[config.mk]
export PLATFORM = ihp-sg13g2
export DESIGN_NAME = uart_tx_fifo
export DESIGN_NICKNAME = d
export VERILOG_FILES = /design/src/rtl/uart_pkg.sv /design/src/rtl/sync_fifo.sv /design/src/rtl/uart_tx_fifo.sv
export SDC_FILE = /design/constraint.sdc
export NUM_CORES = 1
export LEC_CHECK = 0
export BUFFER_PORTS_ARGS = -buffer_cell sg13g2_buf_4
export CORE_ASPECT_RATIO = 1.4
export CORE_MARGIN = 24
export CORE_UTILIZATION = 63
export DETAILED_ROUTE_END_ITERATION = 10
export PLACE_DENSITY = 0.94
export SYNTH_ARGS = -nofsm -noshare
export SYNTH_HDL_FRONTEND = slang
export SYNTH_SLANG_ARGS = --single-unit
[constraint.sdc]
create_clock -name clk -period 2.2 [get_ports clk]
set_input_delay 0.22 -clock clk [delete_from_list [all_inputs] [get_ports clk]]
set_output_delay 0.22 -clock clk [all_outputs]
set_load 0.01 [all_outputs]
[src/rtl/uart_pkg.sv]
// ---------------------------------------------------------------------------
// uart_pkg
// Shared definitions for the memory-mapped UART transmitter:
//   - tx_state_t : transmitter FSM encoding
//   - ST_*       : bit positions of the flags inside status_out
//   - calc_div   : clocks per bit derived from clock and line rate
// ---------------------------------------------------------------------------
package uart_pkg;

  typedef enum logic [1:0] {
    IDLE  = 2'd0,
    START = 2'd1,
    DATA  = 2'd2,
    STOP  = 2'd3
  } tx_state_t;

  localparam int ST_EMPTY = 8;
  localparam int ST_FULL  = 9;
  localparam int ST_BUSY  = 10;
  localparam int ST_OVF   = 11;

  // Integer divide; clamped to 1 so a misconfigured rate still yields a
  // one-clock bit instead of a zero-width counter.
  function automatic int calc_div(input int clk_hz, input int baud);
    int d;
    d = clk_hz / baud;
    if (d < 1) begin
      d = 1;
    end else begin
      d = d;
    end
    return d;
  endfunction

endpackage

[src/rtl/sync_fifo.sv]
// ---------------------------------------------------------------------------
// sync_fifo
// Single-clock FIFO. Head data (dout) is valid whenever empty is low.
// Ports:
//   clk, rst          clock, asynchronous active-high reset
//   push, din         write request and data (ignored when full unless a
//                     pop happens in the same cycle)
//   pop               remove head (ignored when empty)
//   dout              current head entry
//   count             occupancy, $clog2(DEPTH)+1 bits
//   full, empty       occupancy flags
// ---------------------------------------------------------------------------
module sync_fifo #(
  parameter int WIDTH = 8,
  parameter int DEPTH = 16
) (
  input  logic                     clk,
  input  logic                     rst,
  input  logic                     push,
  input  logic                     pop,
  input  logic [WIDTH-1:0]         din,
  output logic [WIDTH-1:0]         dout,
  output logic [$clog2(DEPTH):0]   count,
  output logic                     full,
  output logic                     empty
);

  localparam int AW = $clog2(DEPTH);
  localparam int CW = AW + 1;

  logic [WIDTH-1:0] mem [DEPTH];
  logic [AW-1:0]    wr_ptr;
  logic [AW-1:0]    rd_ptr;
  logic             push_ok;
  logic             pop_ok;

  assign full  = (count == CW'(DEPTH));
  assign empty = (count == CW'(0));
  assign dout  = mem[rd_ptr];

  // A push into a full FIFO is still legal when the head leaves this cycle.
  assign pop_ok  = pop && !empty;
  assign push_ok = push && (!full || pop_ok);

  // Storage array; contents need no reset because count gates visibility.
  always_ff @(posedge clk) begin
    if (push_ok) begin
      mem[wr_ptr] <= din;
    end
  end

  // Pointers wrap naturally since DEPTH is a power of two.
  always_ff @(posedge clk or posedge rst) begin
    if (rst) begin
      wr_ptr <= AW'(0);
      rd_ptr <= AW'(0);
      count  <= CW'(0);
    end else begin
      if (push_ok) begin
        wr_ptr <= wr_ptr + AW'(1);
      end
      if (pop_ok) begin
        rd_ptr <= rd_ptr + AW'(1);
      end
      case ({push_ok, pop_ok})
        2'b10:   count <= count + CW'(1);
        2'b01:   count <= count - CW'(1);
        default: count <= count;
      endcase
    end
  end

endmodule

[src/rtl/uart_tx_fifo.sv]
// ---------------------------------------------------------------------------
// uart_tx_fifo
// Memory-mapped 8N1 UART transmitter with a byte FIFO.
// Ports:
//   clk         system clock
//   rst         asynchronous active-high reset (abandons any frame)
//   uart_we     decoded bus write strobe, one cycle per write
//   P_Data      write data: [7:0] byte, [31]=1 marks a command (clears ovf)
//   status_out  {20'b0, ovf, busy, full, empty, count[7:0]}
//   txd         serial line, idle high, registered
//   busy        frame in progress
// ---------------------------------------------------------------------------
module uart_tx_fifo
  import uart_pkg::*;
#(
  parameter int CLK_HZ     = 100_000_000,
  parameter int BAUD       = 115200,
  parameter int FIFO_DEPTH = 16
) (
  input  logic        clk,
  input  logic        rst,
  input  logic        uart_we,
  input  logic [31:0] P_Data,
  output logic [31:0] status_out,
  output logic        txd,
  output logic        busy
);

  localparam int DIV = calc_div(CLK_HZ, BAUD);
  localparam int BW  = (DIV > 1) ? $clog2(DIV) : 1;
  localparam int CW  = $clog2(FIFO_DEPTH) + 1;

  tx_state_t      state;
  tx_state_t      state_next;
  logic [BW-1:0]  baud_cnt;
  logic [BW-1:0]  baud_next;
  logic [2:0]     bit_idx;
  logic [2:0]     bit_next;
  logic [7:0]     shreg;
  logic [7:0]     shreg_next;
  logic           txd_next;
  logic           busy_next;
  logic           ovf;
  logic           bit_done;
  logic           pop;
  logic           cmd_wr;
  logic           data_wr;

  logic [7:0]     fifo_dout;
  logic [CW-1:0]  fifo_count;
  logic           fifo_full;
  logic           fifo_empty;

  assign cmd_wr   = uart_we && P_Data[31];
  assign data_wr  = uart_we && !P_Data[31];
  assign bit_done = (baud_cnt == BW'(DIV - 1));
  // Pop decision uses registered occupancy only, so a write into an empty
  // FIFO is seen one cycle later (no bypass path).
  assign pop      = (state == IDLE) && !fifo_empty;

  sync_fifo #(
    .WIDTH (8),
    .DEPTH (FIFO_DEPTH)
  ) u_fifo (
    .clk   (clk),
    .rst   (rst),
    .push  (data_wr),
    .pop   (pop),
    .din   (P_Data[7:0]),
    .dout  (fifo_dout),
    .count (fifo_count),
    .full  (fifo_full),
    .empty (fifo_empty)
  );

  // State register plus baud counter, bit index and shift register.
  always_ff @(posedge clk or posedge rst) begin
    if (rst) begin
      state    <= IDLE;
      baud_cnt <= BW'(0);
      bit_idx  <= 3'd0;
      shreg    <= 8'd0;
    end else begin
      state    <= state_next;
      baud_cnt <= baud_next;
      bit_idx  <= bit_next;
      shreg    <= shreg_next;
    end
  end

  // Next-state and datapath update; counter restarts on pop and bit edges.
  always_comb begin
    state_next = state;
    baud_next  = baud_cnt + BW'(1);
    bit_next   = bit_idx;
    shreg_next = shreg;
    case (state)
      IDLE: begin
        baud_next = BW'(0);
        if (pop) begin
          state_next = START;
          shreg_next = fifo_dout;
          bit_next   = 3'd0;
        end else begin
          state_next = IDLE;
        end
      end
      START: begin
        if (bit_done) begin
          state_next = DATA;
          baud_next  = BW'(0);
          bit_next   = 3'd0;
        end else begin
          state_next = START;
        end
      end
      DATA: begin
        if (bit_done) begin
          baud_next = BW'(0);
          bit_next  = bit_idx + 3'd1;
          if (bit_idx == 3'd7) begin
            state_next = STOP;
          end else begin
            state_next = DATA;
          end
        end else begin
          state_next = DATA;
        end
      end
      STOP: begin
        if (bit_done) begin
          state_next = IDLE;
          baud_next  = BW'(0);
        end else begin
          state_next = STOP;
        end
      end
      default: begin
        state_next = IDLE;
        baud_next  = BW'(0);
      end
    endcase
  end

  // Line level and busy for the upcoming cycle, derived from next state.
  always_comb begin
    txd_next  = 1'b1;
    busy_next = (state_next != IDLE);
    case (state_next)
      START:   txd_next = 1'b0;
      DATA:    txd_next = shreg_next[bit_next];
      default: txd_next = 1'b1;
    endcase
  end

  // Registered outputs and the sticky overflow flag.
  always_ff @(posedge clk or posedge rst) begin
    if (rst) begin
      txd  <= 1'b1;
      busy <= 1'b0;
      ovf  <= 1'b0;
    end else begin
      txd  <= txd_next;
      busy <= busy_next;
      if (cmd_wr) begin
        ovf <= 1'b0;
      end else if (data_wr && fifo_full && !pop) begin
        ovf <= 1'b1;
      end else begin
        ovf <= ovf;
      end
    end
  end

  always_comb begin
    status_out           = 32'd0;
    status_out[7:0]      = 8'(fifo_count);
    status_out[ST_EMPTY] = fifo_empty;
    status_out[ST_FULL]  = fifo_full;
    status_out[ST_BUSY]  = busy;
    status_out[ST_OVF]   = ovf;
  end

endmodule
[ihp-sg13g2_excerpts/config.mk]
# Excerpt of ihp-sg13g2/config.mk
# A value set with ?= is a default, which the design's own settings replace.
export DONT_USE_CELLS += \
sg13g2_lgcp_1 \
sg13g2_sighold \
sg13g2_slgcp_1 \
sg13g2_dfrbp_2
export IO_PLACER_V ?= Metal2
export IO_PLACER_H ?= Metal3
export MIN_ROUTING_LAYER    ?= Metal2
export MAX_ROUTING_LAYER    ?= Metal5
[ihp-sg13g2_excerpts/tech.lef]
# Excerpt of ihp-sg13g2/lef/sg13g2_tech.lef
LAYER Metal2
  TYPE ROUTING ;
  DIRECTION VERTICAL ;
  PITCH 0.48 ;
  WIDTH 0.20 ;
END Metal2
LAYER Metal3
  TYPE ROUTING ;
  DIRECTION HORIZONTAL ;
  PITCH 0.42 ;
  WIDTH 0.20 ;
END Metal3
LAYER Metal4
  TYPE ROUTING ;
  DIRECTION VERTICAL ;
  PITCH 0.48 ;
  WIDTH 0.20 ;
END Metal4
LAYER Metal5
  TYPE ROUTING ;
  DIRECTION HORIZONTAL ;
  PITCH 0.42 ;
  WIDTH 0.20 ;
END Metal5
# Excerpt of ihp-sg13g2/lef/sg13g2_stdcell.lef
SITE CoreSite
  CLASS CORE ;
  SIZE 0.48 BY 3.78 ;
END CoreSite
[ihp-sg13g2_excerpts/setRC.tcl]
# Excerpt of ihp-sg13g2/setRC.tcl
# Resistance in kohm and capacitance in pF, per um of wire. Final timing uses extracted values instead.
set_layer_rc -layer Metal2 -resistance 2.53519E-03 -capacitance 1.69121E-04
set_layer_rc -layer Metal3 -resistance 1.54329E-03 -capacitance 1.82832E-04
set_layer_rc -layer Metal4 -resistance 6.31424E-04 -capacitance 1.66454E-04
set_layer_rc -layer Metal5 -resistance 6.84051E-04 -capacitance 8.57431E-05
set_wire_rc -signal -resistance 2.07259E-03 -capacitance 1.73072E-04
set_wire_rc -clock -resistance 2.48603E-03 -capacitance 1.44812E-04
[ihp-sg13g2_excerpts/cells.lib]
/* Excerpt of the cell library that the flow read, with its values unchanged. Cells: for some kinds
   of gate, the type with the most total area after synthesis of the first run. It also covers part
   of the worst setup path after layout of the first run. Some of that path's arcs have their delay
   table, in full. Further tables are examples, with their first few index points only. Everything
   else is left out. */
/* ihp-sg13g2/lib/sg13g2_stdcell_typ_1p20V_25C.lib */
library (sg13g2_stdcell_typ_1p20V_25C) {
  delay_model : table_lookup;
  capacitive_load_unit (1,pf);
  leakage_power_unit : "1pW";
  time_unit : "1ns";
  voltage_unit : "1V";
  input_threshold_pct_fall : 50;
  input_threshold_pct_rise : 50;
  nom_temperature : 25;
  nom_voltage : 1.2;
  output_threshold_pct_fall : 50;
  output_threshold_pct_rise : 50;
  slew_lower_threshold_pct_fall : 20;
  slew_lower_threshold_pct_rise : 20;
  slew_upper_threshold_pct_fall : 80;
  slew_upper_threshold_pct_rise : 80;
  operating_conditions (sg13g2_stdcell_typ_1p20V_25C) {
    process : 1;
    temperature : 25;
    voltage : 1.2;
  }
  power_lut_template (POWER_7x7ds1) {
    variable_1 : input_transition_time;
    variable_2 : total_output_net_capacitance;
  }
  lu_table_template (TIMING_DELAY_7x7ds1) {
    variable_1 : input_net_transition;
    variable_2 : total_output_net_capacitance;
  }
  power_lut_template (passive_POWER_7x1ds1) {
    variable_1 : input_transition_time;
  }
  cell (sg13g2_and2_1) {
    area : 9.072;
    pin (X) {
      direction : "output";
      function : "(A*B)";
      timing () {
        related_pin : "B";
        timing_sense : positive_unate;
        timing_type : combinational;
        cell_fall (TIMING_DELAY_7x7ds1) {
          index_1 ("0.0186, 0.0966, 0.174, 0.3294, 0.6408, 1.263, 2.5074");
          index_2 ("0.001, 0.0234, 0.039, 0.0648, 0.108, 0.18, 0.3");
          values ( \
            "0.0614448, 0.117965, 0.153018, 0.210706, 0.306659, 0.466508, 0.732921", \
            "0.0973659, 0.155017, 0.190214, 0.247848, 0.344, 0.503835, 0.770086", \
            "0.120862, 0.179861, 0.215178, 0.272913, 0.36892, 0.528953, 0.795142", \
            "0.154212, 0.216689, 0.252002, 0.309939, 0.406068, 0.566132, 0.832455", \
            "0.199945, 0.269128, 0.304506, 0.362277, 0.458214, 0.618285, 0.88465", \
            "0.256306, 0.336777, 0.373573, 0.431159, 0.526749, 0.68673, 0.952606", \
            "0.325908, 0.424188, 0.463893, 0.524454, 0.62005, 0.77953, 1.04597" \
          );
        }
      }
    }
    pin (A) {
      direction : "input";
      capacitance : 0.00254256;
    }
    pin (B) {
      direction : "input";
      capacitance : 0.00253612;
    }
  }
  cell (sg13g2_buf_1) {
    area : 7.2576;
    cell_leakage_power : 110.317;
    pin (X) {
      direction : "output";
      function : "A";
    }
    pin (A) {
      direction : "input";
      capacitance : 0.00226339;
    }
  }
  cell (sg13g2_dfrbpq_1) {
    area : 48.9888;
    cell_leakage_power : 510.516;
    pin (Q) {
      direction : "output";
      function : "IQ";
    }
    pin (CLK) {
      direction : "input";
      capacitance : 0.00276968;
      internal_power () {
        rise_power (passive_POWER_7x1ds1) {
          index_1 ("0.0186, 0.0966");
          values ( \
            "0.0110468, 0.0106605" \
          );
        }
      }
    }
    pin (D) {
      direction : "input";
      capacitance : 0.00141962;
    }
    pin (RESET_B) {
      direction : "input";
      capacitance : 0.00508666;
    }
    ff (IQ,IQN) {
      clear : "RESET_B'";
      clocked_on : "CLK";
      next_state : "D";
    }
  }
  cell (sg13g2_mux2_1) {
    area : 18.144;
    cell_leakage_power : 246.339;
    pin (X) {
      direction : "output";
      function : "(!S*A0)+(S*A1)";
      internal_power () {
        related_pin : "S";
        rise_power (POWER_7x7ds1) {
          index_1 ("0.0186, 0.0966");
          index_2 ("0.001, 0.0234");
          values ( \
            "0.00907677, 0.00945737", \
            "0.00898543, 0.00934673" \
          );
        }
      }
    }
    pin (A0) {
      direction : "input";
      capacitance : 0.00278055;
    }
    pin (A1) {
      direction : "input";
      capacitance : 0.00288461;
    }
    pin (S) {
      direction : "input";
      capacitance : 0.00505031;
    }
  }
  cell (sg13g2_nand2_1) {
    area : 7.2576;
    pin (Y) {
      direction : "output";
      function : "!(A*B)";
      timing () {
        related_pin : "B";
        timing_sense : negative_unate;
        timing_type : combinational;
        cell_rise (TIMING_DELAY_7x7ds1) {
          index_1 ("0.0186, 0.0966, 0.174, 0.3294, 0.6408, 1.263, 2.5074");
          index_2 ("0.001, 0.0234, 0.039, 0.0648, 0.108, 0.18, 0.3");
          values ( \
            "0.0264791, 0.090237, 0.133536, 0.204924, 0.324401, 0.523744, 0.855106", \
            "0.0522366, 0.133473, 0.178013, 0.249646, 0.36911, 0.568743, 0.899858", \
            "0.0659379, 0.1681, 0.217453, 0.29175, 0.411651, 0.610547, 0.942475", \
            "0.0840519, 0.222351, 0.284003, 0.369849, 0.497313, 0.699015, 1.03054", \
            "0.106256, 0.301444, 0.384298, 0.495999, 0.649235, 0.869541, 1.20945", \
            "0.131124, 0.403961, 0.522651, 0.673976, 0.877915, 1.15026, 1.53505", \
            "0.154918, 0.530652, 0.699457, 0.919187, 1.20134, 1.57142, 2.06205" \
          );
        }
      }
    }
    pin (A) {
      direction : "input";
      capacitance : 0.00288593;
    }
    pin (B) {
      direction : "input";
      capacitance : 0.00297812;
    }
  }
  cell (sg13g2_nor2_2) {
    area : 10.8864;
    pin (Y) {
      direction : "output";
      function : "!(A+B)";
      timing () {
        related_pin : "B";
        timing_sense : negative_unate;
        timing_type : combinational;
        cell_rise (TIMING_DELAY_7x7ds1) {
          index_1 ("0.0186, 0.0966, 0.174, 0.3294, 0.6408, 1.263, 2.5074");
          index_2 ("0.001, 0.0234, 0.039, 0.0648, 0.108, 0.18, 0.3");
          values ( \
            "0.0310609, 0.0993172, 0.144975, 0.219761, 0.344584, 0.552478, 0.899323", \
            "0.0515849, 0.133242, 0.179925, 0.255235, 0.380412, 0.588677, 0.935714", \
            "0.062146, 0.161613, 0.212425, 0.289809, 0.415365, 0.623506, 0.970105", \
            "0.0767924, 0.204997, 0.266687, 0.354271, 0.486423, 0.696637, 1.04305", \
            "0.0960221, 0.26652, 0.346924, 0.456857, 0.612191, 0.839146, 1.19266", \
            "0.121341, 0.34647, 0.454533, 0.599503, 0.797765, 1.07213, 1.46405", \
            "0.153764, 0.45101, 0.594452, 0.790402, 1.05603, 1.41106, 1.90204" \
          );
        }
      }
    }
    pin (A) {
      direction : "input";
      capacitance : 0.00580332;
    }
    pin (B) {
      direction : "input";
      capacitance : 0.00560432;
    }
  }
}
# Word level (Yosys, flattened, before mapping)
# Memories as Yosys holds them, arrays and structs flattened.
# Index checks and enable logic that the tools add are counted.
op_classes:
  n_addsub: 6
  mul: 0
  div_mod_pow: 0
  order_cmp: 1
  eq_ne: 10
  n_shift: 0
  mux: 22
  bitwise: 0
  n_reduce_logical: 18
ops:
  columns: ["operator", "count"]
  rows:
  - ["10-bit one-hot mux with 2 select lines", 1]
  - ["8-bit two-way mux", 2]
  - ["10-bit by 1-bit adder with 10-bit output, second input constant", 1]
  - ["10-bit == test, second input constant", 1]
  - ["10-bit two-way mux", 1]
  - ["5-bit one-hot mux with 2 select lines", 1]
  - ["3-bit two-way mux", 3]
  - ["3-bit one-hot mux with 3 select lines", 1]
  - ["4-bit by 1-bit adder with 4-bit output, second input constant", 2]
  - ["2-bit == test, second input constant", 4]
  - ["2-bit one-hot mux with 4 select lines", 1]
  - ["1-bit logical AND", 7]
  - ["1-bit two-way mux", 7]
  - ["2-bit by 1-bit == test with 1-bit output, second input constant", 3]
  - ["2-bit two-way mux", 3]
  - ["2-bit nonzero test", 3]
  - ["5-bit by 1-bit adder with 5-bit output, second input constant", 1]
  - ["5-bit == test, second input constant", 1]
  - ["5-bit logical NOT", 1]
  - ["5-bit by 1-bit subtractor with 5-bit output, second input constant", 1]
  - ["1-bit logical NOT", 4]
  - ["3-bit by 4-bit < comparator with 1-bit output, second input constant", 1]
  - ["3-bit by 1-bit adder with 3-bit output, second input constant", 1]
  - ["1-bit binary-select mux with 3-bit select", 1]
  - ["other kinds (5)", 5]
totals:
  register_bits: 39
  latchBits: 0
  ram_bits: 128
  romBits: 0
  inputBits: 35
  out_inout_bits: 34
  wordCells: 68
  n_memories: 1
memory_table:
  columns: ["name", "depth", "word_bits", "rd", "rd_clocked_by_memory_dff", "write_ports", "line_no", "source"]
  rows:
  - ["u_fifo.mem", 16, 8, 1, 0, 1, "sync_fifo.sv:31", "logic [WIDTH-1:0] mem [DEPTH];"]

# Longest topological paths before layout
# Gate-level depths: netlist of the first run.
depth:
  ltp_word: 8
  ltp_mapped: 11
  mapped_depth_nobuf: 9

# Modules after synthesis
# From an unflattened synthesis of the first run, not the netlist that was laid out.
hier_totals:
  hier_cells: 655
  hier_area_um2: 14817.9
modules_own_cells:
  columns: ["mod", "instances", "cells_each", "area_each_um2"]
  rows:
  - ["sync_fifo", 1, 508, 12319.6]
  - ["uart_tx_fifo", 1, 147, 2498.4]

# Least setup slack after synthesis of the first run
# OpenSTA, ideal clock, no wires.
synth_timing:
  path_type: "register to register"
  start: "reg u_fifo.rd_ptr[1]"
  end: "reg txd"
  arrival_time_ns: 1.368
  setup_slack_ns: 0.715
  stages_incl_launch_ff: 10
  path_cell_list: "dfrbpq_1 > buf_8 > buf_2 > mux4_1 > mux4_1 > mux2_1 > a21oi_1 > nor4_2 > nor3_1 > a21o_1"
synth_between:
  elab_chain_len: 6
synth_lines:
  columns: ["item", "line_no", "source"]
  rows:
  - ["start, declared", "sync_fifo.sv:33", "logic [AW-1:0] rd_ptr;"]
  - ["start signal, assigned", "sync_fifo.sv:63", "rd_ptr <= rd_ptr + AW'(1);"]
  - ["memory 16 x 8 bit", null, null]
  - ["8-bit two-way mux", "uart_tx_fifo.sv:100", "if (pop) begin"]
  - ["8-bit two-way mux", "uart_tx_fifo.sv:97", "case (state)"]
  - ["net shreg_next[2]", "uart_tx_fifo.sv:40", "logic [7:0] shreg_next;"]
  - ["1-bit binary-select mux with 3-bit select", "uart_tx_fifo.sv:151", "DATA: txd_next = shreg_next[bit_next];"]
  - ["1-bit two-way mux (implied by the code)", "uart_tx_fifo.sv:151", null]
  - ["1-bit one-hot mux with 2 select lines", "uart_tx_fifo.sv:149", "case (state_next)"]
  - ["end signal, assigned", "uart_tx_fifo.sv:163", "txd <= txd_next;"]
  - ["end, declared", "uart_tx_fifo.sv:25", "output logic txd,"]
# The timed path passes the listed nets, and every way through them passes these cells. The select of a mux whose other input is x is not followed.
# A chain may end at the register's enable or synchronous reset.

# Worst setup path after layout of the first run
layout_timing:
  start: "reg u_fifo.count[1]"
  end: "mem u_fifo.mem[15][4]"
layout_between:
  elab_chain_len: 8
  elab_cells_between_ends: 10
  cone_classes: "eq/ne: 1; mux: 2; reduce/logical: 7"
layout_lines:
  columns: ["item", "line_no", "source"]
  rows:
  - ["start, declared", "sync_fifo.sv:23", "output logic [$clog2(DEPTH):0] count,"]
  - ["start signal, assigned", "sync_fifo.sv:66", "2'b10: count <= count + CW'(1);"]
  - ["start signal, assigned", "sync_fifo.sv:67", "2'b01: count <= count - CW'(1);"]
  - ["start signal, assigned", "sync_fifo.sv:68", "default: count <= count;"]
  - ["5-bit logical NOT", "sync_fifo.sv:38", "assign empty = (count == CW'(0));"]
  - ["1-bit logical NOT", "sync_fifo.sv:42, uart_tx_fifo.sv:59", null]
  - ["1-bit logical AND", "uart_tx_fifo.sv:59", "assign pop = (state == IDLE) && !fifo_empty;"]
  - ["1-bit logical AND", "sync_fifo.sv:42", "assign pop_ok = pop && !empty;"]
  - ["1-bit logical OR (*)", "sync_fifo.sv:43", "assign push_ok = push && (!full || pop_ok);"]
  - ["1-bit logical AND (*)", "sync_fifo.sv:43", null]
  - ["1-bit two-way mux (*)", "sync_fifo.sv:47", "if (push_ok) begin"]
  - ["1-bit two-way mux (implied by the code) (*)", "sync_fifo.sv:48", "mem[wr_ptr] <= din;"]
  - ["end, declared", "sync_fifo.sv:31", null]
# Mark *: on every way between the ends. The rest lies on a longest branch, timed or not.

# The excerpt's cells in the synthesized netlist of the first run
synth_cells_by_type:
  columns: ["cell", "count", "area_um2"]
  rows:
  - ["dfrbpq_1", 167, 8181.1]
  - ["mux2_1", 141, 2558.3]
  - ["buf_1", 51, 370.1]
  - ["nand2_1", 25, 181.4]
  - ["and2_1", 5, 45.4]
  - ["nor2_2", 1, 10.9]
  - ["other types (35)", 242, 3329.2]
  - ["all cells", 632, 14676.5]

# Slew, load and delay along the final worst setup path of the first run
# Loads are pin plus wire capacitance. Wire resistance can move a delay away from a plain table lookup.
layout_path_start:
  path_type: "register to register"
  launch_clk_at_ns: 0.3632
layout_arcs:
  columns: ["cell", "pins", "edge_in_out", "wire_delay_in_ns", "input_transition_ns", "fanout", "load_pF", "cell_delay_ns", "t_out_ns"]
  rows:
  - ["dfrbpq_1", "CLK to Q", "rise to rise", 0.0000, 0.0236, 7, 0.0363, 0.2596, 0.6228]
  - ["nor4_2", "B to Y", "rise to fall", 0.0004, 0.1524, 5, 0.0196, 0.1078, 0.7310]
  - ["and2_1", "B to X", "fall to fall", 0.0002, 0.0700, 3, 0.0135, 0.1170, 0.8481]
  - ["nand2_1", "B to Y", "fall to rise", 0.0001, 0.0517, 1, 0.0053, 0.0510, 0.8992]
  - ["nand2_1", "A to Y", "rise to fall", 0.0000, 0.0435, 5, 0.0329, 0.1758, 1.0750]
  - ["nor2_2", "B to Y", "fall to rise", 0.0007, 0.1946, 5, 0.0303, 0.1903, 1.2660]
  - ["nand4_1", "D to Y", "rise to fall", 0.0006, 0.1622, 8, 0.0690, 0.6687, 1.9353]
  - ["mux2_1", "S to X", "fall to fall", 0.0003, 0.7628, 1, 0.0064, 0.2738, 2.2094]
layout_path_end:
  arrival_time_ns: 2.2095
  t_required_ns: 2.4409
  setup_slack_ns: 0.2314

==> qor.csv, run 1 <==
stage;metric;value;unit
clock_network;cts_resized;0;
synthesis;synth-seq-cells;167;
synthesis;avgSynthCellArea;23.2;um^2
detailed_routing;vias_per_cell;6.74;
floorplanning;die_x;177;um
clock_network;path_clk_slew;0.02;ns
floorplanning;tapCellCount;0;
clock_network;root_buffer;buf_8;
power;p_leak;0.500;uW
floorplanning;ios;69;
setup_path;crit_required;2.44;ns
synthesis;synth_cells;632;
layout;final_cell_mix;dfrbpq_1, mux2_1, tiehi, buf_1, buf_8;
timing;finalMaxSlewViolations;0;
detailed_routing;drt_iter0_markers;567;
floorplanning;dieArea;40500;um^2
clock_network;tritoncts.num_buffers;49;
timing;fin_tns_setup;0;ns
setup_path;start_kind;flip-flop;
detailed_routing;drt-metal2-wl;15800;um
power;comb_power_share;18.5;%
setup_path;cp-end-kind;flip-flop;
global_routing;grt-ovfl-total;0;
placed_design;dp_hpwl;19100;um
clock_network;clock_sinks;167;
layout;syn2layout_area_growth;18.2;%
clock_network;htreeDepth;5;
run_status;violations;fanout limit;
clock_network;cts_buffer_depth;3;
timing;finalCritPeriodShare;89.5;%
placed_design;io_buffer_count;22;
clock_network;cts_hold_buffers;1;
flow_run;cap_violations;0;
power;power.density;674;nW/um^2
clock_network;post-cts-setup-buffers;0;
global_routing;grt_pass1_wl;43500;um
timing;rsz0062_at_grt;no;
timing;fmax;508;MHz
global_routing;grt_usage;9.68;%
detailed_routing;detail_route.first_pass.iterations;5;
layout;final_common_cell;dfrbpq_1;
synthesis;synth_cell_types;41;
detailed_routing;dr_wl_metal4;2180;um
synthesis;ys_warn_count;1;
power;swShare;20.7;%
power;p_int;9270;uW
floorplanning;initial_core_util;64.2;%
layout;nets;868;
layout;antennaDiodeCount;0;
layout;drive_gt1_share;10.5;%
timing;setup_viol;0;
global_routing;grt_pass1_vias;5784;
timing;layout_min_cycle_time;1.97;ns
floorplanning;core_area;22900;um^2
placed_design;dp.cells;781;
layout;regArea;8180;um^2
timing;drv_fanout;1;
global_routing;grt_max_degree;17;
power;p_total;11700;uW
setup_path;arrival;2.21;ns
timing;tightest_slew;0.763;ns
power;power_frac_clock;27.2;%
placed_design;gp_congestion;0.559;
detailed_routing;wirelength;28400;um
run_status;status;finished with violations;
synthesis;synth_area;14700;um^2
synthesis;ys.flop_type;dfrbpq_1;
synthesis;ys_seq_area_share;55.7;%
power;ir_drop;8040;uV
setup_path;path_class;reg2reg;
layout;fill_cells;760;
clock_network;clock_latency;0.37;ns
setup_path;cp_max_fo;8;
clock_network;tritoncts;done;
floorplanning;die_h;229;um
min_path;hold_class;in2reg;
floorplanning;rows;47;
power;power_frac_seq;54.3;%
detailed_routing;dr_wl_metal3;10400;um
timing;max_slew_margin;69.6;%
timing;clock-skew-final;0.00561;ns
detailed_routing;ant_nets;0;
layout;layout.cells.non_filler;838;
layout;multi_input_comb_area;5630;um^2
detailed_routing;wl_per_cell;33.9;um
detailed_routing;drc_errors;0;
timing;hold_viol_final;0;
power;switching_power;2420;uW
detailed_routing;num_vias;5652;
global_routing;grt_antenna_before_repair;0;
==> power by group through the flow <==
stage	Sequential [uW]	Combinational [uW]	Clock, uW
2_1_floorplan	6120	1720	0
5_1_grt	6430	2300	3330
4_1_cts	6340	2140	3190
3_5_place_dp	6340	2060	0
6_report	6340	2160	3180
3_3_place_gp	6240	1970	0
==> state kept, by name (all words and copies together), names as in the netlist <==
name and cells:
u_fifo.rd_ptr 4, ovf 1, bit_idx 3, state 2
u_fifo.mem 128, u_fifo.count 5, u_fifo.wr_ptr 4, baud_cnt 10
shreg 8, txd 1, busy 1
==> cells in the mapped netlist (2+ instances only) <==
| cell | instances | area share [%] |
|---|---|---|
| nand3_1 | 15 | 0.93 |
| inv_1 | 18 | 0.67 |
| buf_1 | 51 | 2.5 |
| xnor2_1 | 19 | 1.9 |
| a21o_1 | 5 | 0.43 |
| a221oi_1 | 4 | 0.40 |
| nand2b_1 | 19 | 1.2 |
| nor4_2 | 4 | 0.59 |
| mux2_1 | 141 | 17 |
| nand2_1 | 25 | 1.2 |
| nor3_1 | 8 | 0.49 |
| buf_4 | 9 | 0.89 |
| a21oi_1 | 3 | 0.19 |
| nor2b_1 | 7 | 0.43 |
| and4_1 | 2 | 0.20 |
| dfrbpq_1 | 167 | 56 |
| and2_1 | 5 | 0.31 |
| buf_2 | 21 | 1.3 |
| nand3b_1 | 2 | 0.17 |
| mux4_1 | 30 | 7.8 |
| nand4_1 | 5 | 0.37 |
| or2_1 | 5 | 0.31 |
| xor2_1 | 4 | 0.40 |
| a22oi_1 | 5 | 0.37 |
| nor2_1 | 23 | 1.1 |
| o21ai_1 | 17 | 1.1 |
| buf_8 | 2 | 0.32 |
| nor4_1 | 2 | 0.15 |
| nand2_2 | 2 | 0.15 |
==> critical path: stages, from the launching register on <==
cell	delay, ns
dfrbpq_1	0.26
nor4_2	0.11
and2_1	0.12
nand2_1	0.05
nand2_1	0.18
nor2_2	0.19
nand4_1	0.67
mux2_1	0.27
==> cells by family after synthesis <==
kind of cell,after synthesis,synth area share [%]
mux,172,25.4
compound gates,35,2.53
xor+xnor,23,2.27
flops,167,55.7
other cells,2,0.0989
simple gates,130,8.17
buf+inv,103,5.82
==> path summary, 6_finish.rpt <==
path | from | endpoint | slack [ns] | cells past startpoint
worst max-delay path | u_fifo.count[1] | u_fifo.mem[15][4] | 0.23 | 7
worst min-delay path | uart_we | ovf | 0.03 | 2
worst max register to register | u_fifo.count[1] | u_fifo.mem[15][4] | 0.23 | 7
worst min register to register | ovf | ovf | 0.29 | 2
max in group asynchronous | rst | u_fifo.rd_ptr[3] | 1.50 | 4
min in group asynchronous | rst | shreg[1] | 0.17 | 2
==> metal layers <==
metal	vias to the layer above	global-route usage (%)	part of all wire, %
Metal3	320	12.2	37
Metal5	-	0	0
Metal1	2613	-	-
Metal4	0	0.942	7.7
Metal2	2719	27.5	56
==> area by class of cell <==
type	count	share of cell area [%]
Sequential cell	167	47.2
Multi-Input combinational cell	360	32.4
Clock buffer	49	8.67
Tie cell	151	6.32
Timing Repair Buffer	84	4.51
Inverter	20	0.670
Clock inverter	7	0.220
==> stage by stage <==
stage | utilization (%) | hold WS, ns | cell area, um^2 | worst slack, ns
floorplan | - | 0.261 | 15800 | 0.715
global placement | 69.1 | 0.283 | 15800 | 0.381
detailed placement | 69.1 | 0.280 | 15800 | 0.286
CTS | 75.9 | 0.00446 | 17300 | 0.258
global route | 75.9 | 0.00471 | 17300 | 0.0992
finish | 75.9 | 0.0261 | 17300 | 0.231
(Power assumes the default switching activity.)
==> run 2, diff against run 1 <==
- CTS_BUF_LIST: default -> sg13g2_buf_8 sg13g2_buf_16
- HOLD_SLACK_MARGIN: default -> 0.12
==> qor.csv, run 2 (synthesized netlist as in run 1, its figures left out) <==
stage;metric;value;unit;change
global_routing;grt_max_degree;17;;unchanged
timing;max_slew_margin;83.9;%;was 69.6%
clock_network;htreeDepth;5;;unchanged
timing;tightest_slew;0.404;ns;was 0.763 ns
setup_path;critical_path_buf_inv_count;1;;was 0
detailed_routing;wl_per_cell;35.4;um;was 33.9 um
setup_path;cp_max_fo;7;;was 8
layout;syn2layout_area_growth;19.2;%;was 18.2%
setup_path;ff2ff_setup_slack;0.26;ns;was 0.23 ns
setup_path;r2r_cells;9;;was 7
global_routing;grt_pass1_vias;5936;;was 5,784
floorplanning;tapCellCount;0;;unchanged
floorplanning;die_h;229;um;unchanged
setup_path;slowest_stage;dfrbpq_1;;was nand4_1
layout;largest_registers;u_fifo.mem (128), baud_cnt (10), shreg (8);;unchanged
detailed_routing;detail_route.first_pass.iterations;5;;unchanged
timing;layout_min_cycle_time;1.94;ns;was 1.97 ns
detailed_routing;vias_per_cell;6.81;;was 6.74
global_routing;grt-ovfl-total;0;;unchanged
placed_design;dp_hpwl;19100;um;unchanged
power;ir_drop;4500;uV;was 8040 uV
clock_network;path_clk_slew;0.03;ns;was 0.02 ns
timing;clock-skew-final;0.00502;ns;was 0.00561 ns
layout;antennaDiodeCount;0;;unchanged
detailed_routing;num_vias;5770;;was 5,652
clock_network;clock_sinks;167;;unchanged
setup_path;cpLargestDelayFamily;compound AO/OA/AOI/OAI gates;;was simple AND/OR/NAND/NOR gates
timing;finalCritPeriodShare;88.0;%;was 89.5%
setup_path;start_kind;flip-flop;;unchanged
setup_path;arrival;2.18;ns;was 2.21 ns
setup_path;cp-end-kind;flip-flop;;unchanged
floorplanning;dieArea;40500;um^2;unchanged
timing;finalMaxSlewViolations;0;;unchanged
clock_network;tritoncts;done;;unchanged
floorplanning;initial_core_util;64.2;%;unchanged
layout;final_cell_mix;dfrbpq_1, mux2_1, tiehi, buf_1, buf_8;;unchanged
setup_path;crit_path_frequent_cell;a221oi_1;;was nand2_1
floorplanning;die_x;177;um;unchanged
detailed_routing;drc_errors;0;;unchanged
clock_network;tritoncts.num_buffers;49;;unchanged
layout;final_common_cell;dfrbpq_1;;unchanged
global_routing;grt_pass1_wl;45600;um;was 43,500 um
global_routing;grt_usage;10.3;%;was 9.68%
run_status;violations;fanout limit;;unchanged
setup_path;r2r-end;txd;;was u_fifo.mem[15][4]
placed_design;gp_congestion;0.559;;unchanged
layout;top_register;u_fifo.mem;;unchanged
setup_path;crit_chain;buf_2 -> mux4_1 -> nor2b_1 -> a221oi_1 -> a22oi_1 -> o21ai_1 -> mux2_1 -> a221oi_1 -> a21o_1;;was nor4_2 -> and2_1 -> nand2_1 -> nand2_1 -> nor2_2 -> nand4_1 -> mux2_1
floorplanning;core_area;22900;um^2;unchanged
setup_path;r2r-start;u_fifo.rd_ptr[1];;was u_fifo.count[1]
power;p_leak;0.497;uW;was 0.500 uW
timing;fin_tns_setup;0;ns;unchanged
timing;drv_fanout;1;;unchanged
timing;setup_viol;0;;unchanged
setup_path;slowest_delay;0.30;ns;was 0.67 ns
global_routing;grt_antenna_before_repair;0;;unchanged
detailed_routing;drt_iter0_markers;492;;was 567
run_status;status;finished with violations;;unchanged
layout;drive_gt1_share;10.5;%;about the same
floorplanning;ios;69;;unchanged
setup_path;crit_required;2.44;ns;about the same
clock_network;clock_latency;0.37;ns;about the same
clock_network;cts_buffer_depth;3;;unchanged
timing;fmax;517;MHz;was 508 MHz
layout;largest_reg_flops;128;;unchanged
clock_network;root_buffer;buf_8;;unchanged
detailed_routing;ant_nets;0;;unchanged
timing;rsz0062_at_grt;no;;unchanged
placed_design;io_buffer_count;22;;unchanged
setup_path;path_class;reg2reg;;unchanged
detailed_routing;wirelength;30000;um;was 28,400 um
power;power.density;673;nW/um^2;was 674 nW/um^2
flow_run;cap_violations;0;;unchanged
clock_network;cts_resized;0;;unchanged
min_path;hold_class;in2async;;was in2reg
layout;nets;877;;was 868
timing;hold_viol_final;0;;unchanged
layout;post-route-util;76.5;%;was 75.9%
floorplanning;rows;47;;unchanged
==> run 2: stage by stage <==
step	instance area [um^2]	hold WS, ns	setup WS [ns]	total power [uW]	std cells
after floorplan	15800	0.261	0.715	7840	781
after global placement	15800	0.283	0.381	8210	781
final	17500	0.166	0.264	11800	847
after CTS	17500	0.146	0.258	11700	846
after global routing	17500	0.138	0.144	12200	847
after detailed placement	15800	0.280	0.286	8410	781
==> run 2: worst max path at each step <==
stage / startpoint / end / slack, ns / cells past startpoint
finish: u_fifo.rd_ptr[1] / txd / 0.26 / 9
detailed placement: u_fifo.count[1] / u_fifo.mem[15][4] / 0.29 / 7
global route: u_fifo.count[1] / u_fifo.mem[8][2] / 0.14 / 9
CTS: u_fifo.count[1] / u_fifo.mem[15][5] / 0.26 / 7
floorplan: u_fifo.rd_ptr[1] / txd / 0.72 / 9
global placement: u_fifo.count[1] / u_fifo.mem[15][5] / 0.38 / 7
==> run 2: where the power goes <==
part | internal, uW | switching, uW
Sequential | 5810 | 562
Clock | 2170 | 1040
Combinational | 1310 | 894
Total | 9280 | 2490
==> run 2: area by class of cell <==
cell class	count	area, um^2
clock inverters	7	38.1
tie cells	151	1100
repair buffers	93	927
multi-input cells	360	5630
fillers	739	5370
flip-flops and latches	167	8180
inverters	20	116
clock buffers	49	1500
==> run 2: per-layer routing <==
layer	GRT usage [%]	wire length (um)	vias to the layer above	part of all wire, %
Metal5	0	35	-	0.12
Metal4	1.43	2890	5	9.6
Metal3	12.8	10900	370	36
Metal2	28.9	16200	2756	54
Metal1	-	-	2639	-
==> run 2: timing repair <==
action / CTS / global route
hold buffers: 9 / 0
setup buffers: 0 / 1
endpoints found under the hold margin: 23 / 0
setup endpoints to repair: 0 / 1
==> run 3, diff against run 2 <==
- BUFFER_PORTS_ARGS: -buffer_cell sg13g2_buf_4 -> -buffer_cell sg13g2_buf_2
==> qor.csv, run 3 (synthesized netlist as in run 1, its figures left out) <==
stage;metric;value;unit;change
timing;fmax;502;MHz;was 517 MHz
clock_network;root_buffer;buf_8;;unchanged
layout;final_common_cell;dfrbpq_1;;unchanged
flow_run;cap_violations;0;;unchanged
floorplanning;core_area;22900;um^2;unchanged
min_path;hold_class;in2async;;unchanged
setup_path;cp_max_fo;8;;was 7
layout;drive_gt1_share;10.8;%;was 10.5%
clock_network;tritoncts.num_buffers;49;;unchanged
detailed_routing;drt_iter0_markers;423;;was 492
power;power.density;674;nW/um^2;was 673 nW/um^2
layout;nets;871;;was 877
detailed_routing;detail_route.first_pass.iterations;4;;was 5
setup_path;crit_required;2.43;ns;was 2.44 ns
detailed_routing;drc_errors;0;;unchanged
global_routing;grt-ovfl-total;0;;unchanged
clock_network;htreeDepth;5;;unchanged
setup_path;arrival;2.22;ns;was 2.18 ns
floorplanning;die_h;229;um;unchanged
timing;setup_viol;0;;unchanged
setup_path;ff2ff_setup_slack;0.21;ns;was 0.26 ns
clock_network;cts_buffer_depth;3;;unchanged
floorplanning;die_x;177;um;unchanged
layout;top_register;u_fifo.mem;;unchanged
setup_path;crit_chain;nor4_2 -> and2_1 -> nand2_1 -> nand2_1 -> nor2_2 -> nand4_1 -> mux2_1;;was buf_2 -> mux4_1 -> nor2b_1 -> a221oi_1 -> a22oi_1 -> o21ai_1 -> mux2_1 -> a221oi_1 -> a21o_1
clock_network;tritoncts;done;;unchanged
timing;drv_fanout;1;;unchanged
layout;design_area;17300;um^2;was 17,500 um^2
timing;rsz0062_at_grt;no;;unchanged
layout;syn2layout_area_growth;18.0;%;was 19.2%
layout;antennaDiodeCount;0;;unchanged
global_routing;grt_antenna_before_repair;0;;unchanged
layout;largest_reg_flops;128;;unchanged
timing;finalCritPeriodShare;90.5;%;was 88.0%
setup_path;r2r-end;u_fifo.mem[15][5];;was txd
timing;hold_viol_final;0;;unchanged
global_routing;grt_pass1_wl;44100;um;was 45,600 um
timing;max_slew_margin;68.4;%;was 83.9%
setup_path;start_kind;flip-flop;;unchanged
setup_path;slowest_stage;nand4_1;;was dfrbpq_1
clock_network;path_clk_slew;0.03;ns;about the same
setup_path;critical_path_buf_inv_count;0;;was 1
global_routing;use_metal4;1.10;%;was 1.43%
setup_path;cp-end-kind;flip-flop;;unchanged
global_routing;grt_max_degree;17;;unchanged
floorplanning;rows;47;;unchanged
floorplanning;ios;69;;unchanged
clock_network;clock_latency;0.37;ns;about the same
power;p_leak;0.498;uW;was 0.497 uW
run_status;status;finished with violations;;unchanged
placed_design;dpl_cell_area;15600;um^2;was 15,800 um^2
global_routing;grt_usage;9.73;%;was 10.3%
timing;fin_tns_setup;0;ns;unchanged
layout;final_cell_mix;dfrbpq_1, mux2_1, tiehi, buf_1, buf_8;;unchanged
floorplanning;dieArea;40500;um^2;unchanged
layout;largest_registers;u_fifo.mem (128), baud_cnt (10), shreg (8);;unchanged
timing;clock-skew-final;0.00748;ns;was 0.00502 ns
placed_design;io_buffer_count;22;;unchanged
timing;layout_min_cycle_time;1.99;ns;was 1.94 ns
floorplanning;initial_core_util;64.2;%;unchanged
setup_path;crit_cells;7;;was 9
global_routing;grtUsagemetal3;12.0;%;was 12.8%
setup_path;r2r_cells;7;;was 9
detailed_routing;wirelength;28400;um;was 30,000 um
clock_network;clock_sinks;167;;unchanged
setup_path;r2r-start;u_fifo.count[1];;was u_fifo.rd_ptr[1]
global_routing;grt_pass1_vias;5805;;was 5,936
detailed_routing;vias_per_cell;6.63;;was 6.81
placed_design;gp_congestion;0.561;;was 0.559
placed_design;dp_hpwl;18600;um;was 19,100 um
global_routing;use_metal2;27.8;%;was 28.9%
run_status;violations;fanout limit;;unchanged
floorplanning;tapCellCount;0;;unchanged
timing;tightest_slew;0.793;ns;was 0.404 ns
setup_path;path_class;reg2reg;;unchanged
global_routing;top_usage_layer;Metal2;;unchanged
detailed_routing;num_vias;5579;;was 5,770
setup_path;crit_path_frequent_cell;nand2_1;;was a221oi_1
setup_path;slowest_delay;0.69;ns;was 0.30 ns
power;ir_drop;11200;uV;was 4500 uV
detailed_routing;wl_per_cell;33.8;um;was 35.4 um
timing;finalMaxSlewViolations;0;;unchanged
detailed_routing;ant_nets;0;;unchanged
setup_path;cpLargestDelayFamily;simple AND/OR/NAND/NOR gates;;was compound AO/OA/AOI/OAI gates
==> run 3: cell types whose count changed in the layout (fill, tap and decap cells not counted) <==
cell / delta
buf_1: -7
dlygate4sd3_1: -1
buf_4: -23
buf_2: +25
==> run 3: area by class of cell <==
type                    count  area [um^2]
clock buffers              49         1500
repair buffers             87          753
fillers                   776         5540
tie cells                 151         1100
multi-input cells         360         5630
clock inverters             7         38.1
flip-flops and latches    167         8180
inverters                  20          116
==> run 3: power by group <==
| part | internal, uW | switching [uW] | total, uW |
|---|---|---|---|
| combinational | 1280 | 864 | 2140 |
| sequential | 5810 | 533 | 6340 |
| clock | 2160 | 1020 | 3180 |
| total | 9250 | 2420 | 11700 |
==> run 3: routing by layer <==
metal | up-vias | wire length, um | share of wire [%]
Metal1 | 2617 | - | -
Metal2 | 2698 | 15700 | 55
Metal3 | 257 | 10300 | 36
Metal4 | 7 | 2360 | 8.3
Metal5 | - | 91 | 0.32
==> run 3: worst max-delay path by stage <==
stage / from / to / slack (ns)
final: u_fifo.count[1] / u_fifo.mem[15][5] / 0.21
after floorplan: u_fifo.rd_ptr[1] / txd / 0.72
after global routing: u_fifo.count[1] / u_fifo.mem[2][3] / 0.06
after detailed placement: u_fifo.count[1] / u_fifo.mem[15][1] / 0.27
after global placement: u_fifo.count[1] / u_fifo.mem[15][4] / 0.35
after CTS: u_fifo.count[1] / u_fifo.mem[15][5] / 0.23
==> run 3: metrics by stage <==
stage	power [uW]	setup slack [ns]	instances	utilization (%)	hold slack [ns]
2_1_floorplan	7840	0.715	781	-	0.261
3_3_place_gp	8180	0.350	777	68.4	0.279
3_5_place_dp	8340	0.273	777	68.4	0.283
4_1_cts	11600	0.233	841	75.8	0.184
5_1_grt	12000	0.0613	841	75.8	0.184
6_report	11700	0.209	841	75.8	0.206
==> run 3: repair_timing <==
| action | CTS | global route |
|---|---|---|
| hold buffers | 8 | 0 |
| endpoints found under the hold margin | 21 | 0 |
| setup buffers | 0 | 0 |
| gates resized for setup | 0 | 0 |
